===== src/rtl/jk_universal_reg.sv =====
// WIDTH-bit register with per-bit JK, parallel load, up/down count and
// bidirectional shift modes; synchronous clear has highest priority.
module jk_universal_reg #(
    parameter int unsigned      WIDTH     = 8,
    parameter bit               SATURATE  = 1'b0,
    parameter logic [WIDTH-1:0] RESET_VAL = '0
) (
    input  logic             clk,
    input  logic             clr,
    input  logic             enable,
    input  logic [1:0]       mode,
    input  logic             dir,
    input  logic [WIDTH-1:0] j,
    input  logic [WIDTH-1:0] k,
    input  logic [WIDTH-1:0] d,
    input  logic             ser_in,
    output logic [WIDTH-1:0] q,
    output logic [WIDTH-1:0] qbar,
    output logic             ser_out,
    output logic             tc,
    output logic             ovf
);

    typedef enum logic [1:0] {
        MODE_JK    = 2'b00,
        MODE_LOAD  = 2'b01,
        MODE_COUNT = 2'b10,
        MODE_SHIFT = 2'b11
    } mode_e;

    localparam logic [WIDTH-1:0] ONE = {{(WIDTH-1){1'b0}}, 1'b1};

    mode_e            op;
    logic [WIDTH-1:0] q_next;
    logic             ovf_next;

    assign op      = mode_e'(mode);
    assign qbar    = ~q;
    assign ser_out = dir ? q[WIDTH-1] : q[0];
    assign tc      = dir ? (&q) : ~(|q);

    always_comb begin
        q_next   = q;
        ovf_next = 1'b0;
        unique case (op)
            // Per-bit JK characteristic equation: q+ = j&~q | ~k&q
            MODE_JK:    q_next = (j & ~q) | (~k & q);
            MODE_LOAD:  q_next = d;
            MODE_COUNT: begin
                if (tc) begin
                    ovf_next = 1'b1;
                    if (!SATURATE) q_next = dir ? '0 : '1;
                end else begin
                    q_next = dir ? (q + ONE) : (q - ONE);
                end
            end
            MODE_SHIFT: q_next = dir ? {q[WIDTH-2:0], ser_in} : {ser_in, q[WIDTH-1:1]};
            default:    q_next = q;
        endcase
    end

    always_ff @(posedge clk) begin
        if (clr) begin
            q   <= RESET_VAL;
            ovf <= 1'b0;
        end else if (enable) begin
            q   <= q_next;
            ovf <= ovf_next;
        end else begin
            ovf <= 1'b0;
        end
    end

endmodule


===== config.mk =====
export PLATFORM = ihp-sg13g2
export DESIGN_NAME = jk_universal_reg
export DESIGN_NICKNAME = d
export VERILOG_FILES = /design/src/rtl/jk_universal_reg.sv
export SDC_FILE = /design/constraint.sdc
export NUM_CORES = 1
export LEC_CHECK = 0
export BUFFER_PORTS_ARGS = -buffer_cell sg13g2_buf_2
export CORE_MARGIN = 20
export CORE_UTILIZATION = 25
export DETAILED_ROUTE_END_ITERATION = 12
export GPL_TIMING_DRIVEN = 0
export PLACE_DENSITY = 0.46
export SLEW_MARGIN = 10
export SYNTH_ARGS = -nofsm -noshare
export SYNTH_HDL_FRONTEND = slang
export SYNTH_SLANG_ARGS = --single-unit
export TNS_END_PERCENT = 30

===== constraint.sdc =====
create_clock -name clk -period 2.6 [get_ports clk]
set_clock_uncertainty 0.05 [all_clocks]
set_input_delay 0.26 -clock clk [delete_from_list [all_inputs] [get_ports clk]]
set_output_delay 0.26 -clock clk [all_outputs]
set_load 0.02 [all_outputs]

==> results of run 1 <==
[final cells by class]
| class | instances | area, um2 |
|---|---|---|
| Tie cell | 9 | 65.3 |
| Clock buffer | 3 | 43.5 |
| Inverter | 14 | 76.2 |
| Fill cell | 523 | 4700 |
| Buffer | 11 | 152 |
| Timing Repair Buffer | 57 | 499 |
| Clock inverter | 1 | 5.44 |
| Sequential cell | 9 | 441 |
| Multi-Input combinational cell | 114 | 1200 |
[path summary, 6_finish.rpt]
| kind | end | slack, ns | from | cells past startpoint |
|---|---|---|---|---|
| min reg2reg | q[0] | 0.33 | q[0] | 2 |
| max reg2reg | ovf | 1.10 | q[1] | 7 |
| min | q[0] | 0.17 | clr | 2 |
| max | tc | 0.83 | q[1] | 7 |
[cell families (layout without fill, tap and decap cells)]
logic type	count (synthesis)	count (layout)	synth area share
muxes	8	8	0.0888
buffers and inverters	25	86	0.122
and+or+nand+nor	54	54	0.271
DFF	9	9	0.235
AOI/OAI and AO/OA	48	48	0.249
xor gates and xnor gates	4	4	0.0309
other	1	9	0.00386
[worst reg2reg max path: stages (launching register included)]
cell	delay (ns)
dfrbpq_1	0.23
buf_16	0.10
buf_1	0.16
and4_1	0.27
and3_1	0.18
nand4_1	0.12
o21ai_1	0.09
and4_1	0.18
[layer usage]
metal | share of wire | track usage | wire length, um
Metal2 | 0.51 | 0.122 | 2830
Metal5 | 0 | 0 | 0
Metal4 | 0.025 | 0 | 138
Metal3 | 0.47 | 0.0783 | 2630
[Yosys cell counts, drive strengths merged (4+ instances only)]
| master | count | area, um2 |
|---|---|---|
| nor2b | 6 | 54.4 |
| dfrbpq | 9 | 441 |
| a21oi | 19 | 172 |
| or2 | 5 | 45.4 |
| buf | 11 | 152 |
| xnor2 | 4 | 58.1 |
| mux2 | 7 | 129 |
| inv | 14 | 76.2 |
| nor3 | 8 | 72.6 |
| nand2 | 11 | 79.8 |
| nand2b | 6 | 54.4 |
| o21ai | 20 | 181 |
| nor2 | 5 | 36.3 |
[registers in the layout (all words and copies together), names as in the netlist]
name and cells:
ovf 1, q 8
[power by group]
part	total, mW	switching [mW]	internal (mW)
logic	0.153	0.0808	0.0718
clock network	0.0801	0.0363	0.0436
registers	0.207	0.00791	0.199
total	0.440	0.125	0.315
[cell usage in the layout, fill, tap and decap left out]
cell      instances
nand2_1          11
or2_1             5
nor3_1            8
mux2_2            1
buf_1            17
a21o_1            3
and3_1            3
a22oi_1           3
a221oi_1          3
buf_8             2
inv_1            15
nor4_1            1
nor4_2            1
nand2b_1          6
xnor2_1           4
a21oi_1          19
buf_4             3
o21ai_1          20
buf_16            1
mux4_1            1
and4_1            3
or3_2             1
nand4_1           1
nor2b_1           6
tiehi             9
and2_1            3
buf_2            48
mux2_1            6
dfrbpq_1          9
nor2_1            5
[stage by stage]
| stage | util | worst slack (ns) | instances |
|---|---|---|---|
| floorplan | - | 1.24 | 157 |
| global placement | 0.329 | 1.19 | 204 |
| detailed placement | 0.339 | 0.988 | 214 |
| CTS | 0.346 | 0.816 | 218 |
| global route | 0.346 | 0.720 | 218 |
| finish | 0.346 | 0.830 | 218 |
==> flow_summary_export.csv, run 1 <==
group,metric,value,unit
cts,cts.sinks,9,
die,tap-cell-count,0,
cts,ctsRootBufferMaster,"buf_4",
cts,cts.hold.buffers_added,0,
die,fp.dieArea,16100,um2
placement,dp_hpwl,4.66,mm
power,power,440,uW
synth,synthesis.area,1880,um2
routing,first_iter_violations,92,
job,drv_cap,0,
timing,finalHoldViolations,0,
synth,yosysWarnings,1,
timing,tightest_slew,0.330,ns
cts,tritoncts,"done",
die,die_x,127,um
synth,yosys_most_used_dff,"dfrbpq_1",
grt,grt_pass1_wl,8.60,mm
setup_path,worstPathArrival,1.46,ns
setup_path,cp_num_buf_inv,3,
grt,overflow,0,
cts,cts_buffers,3,
worst_hold_path,hold_path_class,"in -> reg",
routing,ant_nets,0,
finish,insertedDiodeCount,0,
die,rows,22,
timing,fin_crit_sh,0.681,
synth,ys_seq_area_frac,0.235,
synth,syn_area_per_cell,12.6,um2
timing,report.final.setup_viol,0,
routing,vias_per_cell,5.75,
die,die_y,127,um
setup_path,slowest_stage,"and4_1",
timing,fin_setup_tns,0,ns
setup_path,criticalPathCategory,"reg -> out",
finish,syn2layout_area_growth,32.2,%
die,fp.coreArea,7190,um2
power,peakVddDrop,693,uV
routing,routed_wl,5.60,mm
die,io-pin-count,50,
power,leakagePower,299,nW
setup_path,crit_family,"simple AND/OR/NAND/NOR gates",
placement,post_dp_cell_area,2440,um2
placement,globalplace.congestion,0.517,
cts,htreeDepth,1,
synth,ys_types,29,
grt,track_usage,0.0487,
finish,drive_above_1_share,0.261,
timing,hold_ws,0.170,ns
timing,relSlewSlack,0.869,
routing,firstDrtPassIters,4,
routing,wl_per_cell,25.7,um
setup_path,crit_required,2.29,ns
grt,antenna_found_initial,0,
die,initial_core_util,0.262,
routing,route.detailed.drc,0,
timing,fin_crit,1.77,ns
setup_path,max_stage_delay,0.27,ns
grt,grt_max_degree,9,
finish,stdcell_area,2490,um2
routing,route.vias.total,1253,
cts,cts_setup_buffers,0,
synth,synthCells,149,
outcome,run_status,"complete, no violations",
grt,first_global_vias,1303,
cts,ctsResizeCount,0,
setup_path,crit_fanout,8,
timing,fmax,565,MHz
synth,synth-seq-cells,9,
timing,drv_fanout,0,
setup_path,worstPathCellList,"buf_16 > buf_1 > and4_1 > and3_1 > nand4_1 > o21ai_1 > buf_2",
power,power_density,177,nW/um2
setup_path,end_kind,"primary output",
setup_path,cp-start-kind,"flip-flop",
finish,num-nets-final,250,
cts,path_clk_slew,0.04,ns
cts,clk_latency,0.17,ns
cts,clock_path_buffers,2,
timing,slew_viol_final,0,
timing,grt_setup_unrepaired,"no",
placement,io_buffers,47,
Power figures use the tool's default switching activity.
==> inputs of run 2 (changes only) <==
==> constraint.sdc (replaced) <==
create_clock -name clk -period 1.65 [get_ports clk]
set_clock_uncertainty 0.05 [all_clocks]
set_input_delay 0.165 -clock clk [delete_from_list [all_inputs] [get_ports clk]]
set_output_delay 0.165 -clock clk [all_outputs]
set_load 0.02 [all_outputs]
==> flow_summary_export.csv, run 2 (synthesis results as in run 1) <==
group,metric,value,unit
timing,fmax,648,MHz
routing,route.vias.total,1244,
power,leakagePower,297,nW
die,tap-cell-count,0,
finish,syn2layout_area_growth,33.2,%
placement,dp_hpwl,4.66,mm
cts,tritoncts,"done",
grt,antenna_found_initial,0,
routing,route.detailed.drc,0,
routing,vias_per_cell,5.65,
cts,clk_latency,0.17,ns
timing,grt_setup_unrepaired,"no",
routing,first_iter_violations,102,
finish,finalNonFillerCells,220,
routing,wl_metal4,110,um
finish,largest_reg_flops,8,
routing,route.metal3.wl,2.61,mm
grt,grt_pass1_wl,8.60,mm
routing,wl_metal2,2.87,mm
die,fp.dieArea,16100,um2
cts,clock_path_buffers,2,
worst_hold_path,hold_path_class,"in -> reg",
grt,track_usage,0.0487,
finish,mostFrequentLayoutCells,"buf_2, o21ai_1, a21oi_1",
finish,num-nets-final,252,
grt,grt_max_degree,9,
job,drv_cap,0,
die,initial_core_util,0.262,
finish,multiInputGateArea,1200,um2
finish,final_util,0.348,
setup_path,end_kind,"primary output",
timing,report.final.setup_viol,0,
power,peakVddDrop,1090,uV
timing,fin_setup_tns,0,ns
outcome,run_status,"complete, no violations",
finish,reg_top3,"q: 8 flops, ovf: 1 flops",
placement,globalplace.congestion,0.517,
cts,path_clk_slew,0.04,ns
cts,ctsRootBufferMaster,"buf_4",
timing,slew_viol_final,0,
routing,firstDrtPassIters,4,
timing,drv_fanout,0,
die,die_x,127,um
finish,stdcell_area,2500,um2
timing,fin_crit_sh,0.935,
cts,cts_buffers,3,
finish,insertedDiodeCount,0,
timing,hold_ws,0.0756,ns
placement,dpl_worst_slack,0.167,ns
grt,first_global_vias,1302,
power,power,693,uW
timing,fin_crit,1.54,ns
die,fp.coreArea,7190,um2
grt,overflow,0,
power,power_density,277,nW/um2
setup_path,criticalPathCategory,"reg -> out",
routing,ant_nets,0,
cts,htreeDepth,1,
finish,drive_above_1_share,0.268,
die,io-pin-count,50,
finish,nFillCells,524,
setup_path,crit_required,1.43,ns
placement,io_buffers,47,
finish,layout.cells.most_common,"buf_2",
die,rows,22,
placement,post_dp_cell_area,2440,um2
timing,fin_ws,0.108,ns
setup_path,cp-start-kind,"flip-flop",
cts,cts.sinks,9,
placement,place_inst,214,
finish,seq_area,441,um2
setup_path,crit_fanout,8,
die,die_y,127,um
timing,relSlewSlack,0.870,
routing,routed_wl,5.58,mm
timing,finalHoldViolations,0,
finish,top_register,"q",
routing,wl_per_cell,25.4,um
setup_path,worstPathArrival,1.33,ns
cts,cts.hold.buffers_added,0,
timing,tightest_slew,0.326,ns
## run 2: cell count changes in the layout (fill, tap and decap cells not counted), sizes merged
| cell | previous run | this run |
|---|---|---|
| buf | 71 | 73 |
## run 2: repair_timing
action / CTS / global route
pin swaps: 1 / 0
setup buffers: 1 / 1
endpoints found under the setup margin: 1 / 1
gates resized for setup: 2 / 0
## run 2: power breakdown
part	internal [mW]	switching [mW]	total (mW)
clock network	0.0686	0.0568	0.126
registers	0.314	0.0125	0.326
logic	0.114	0.127	0.241
## run 2: area by class of cell
cell class | instances | area share
Timing Repair Buffer | 59 | 0.206
Multi-Input combinational cell | 114 | 0.481
Tie cell | 9 | 0.0261
Clock buffer | 3 | 0.0174
Buffer | 11 | 0.0609
Inverter | 14 | 0.0304
Sequential cell | 9 | 0.176
Clock inverter | 1 | 0.00217
## run 2: final timing paths
check,slack [ns],cells after the start,start,endpoint
worst max-delay path,0.11,7,q[1],tc
worst min-delay path,0.08,2,clr,q[0]
worst max register to register,0.29,7,q[1],ovf
worst min register to register,0.33,2,q[0],q[0]
## run 2: routing by layer
layer,part of all wire,vias up,track usage
Metal5,0,-,0
Metal1,-,662,-
Metal4,0.020,0,0
Metal2,0.51,561,0.122
Metal3,0.47,21,0.0781
## run 2: worst max-delay path, stage by stage (launching register included)
cell,delay [ns]
dfrbpq_1,0.23
buf_16,0.10
buf_2,0.12
and4_2,0.21
and3_1,0.15
nand4_1,0.12
o21ai_1,0.09
buf_2,0.14
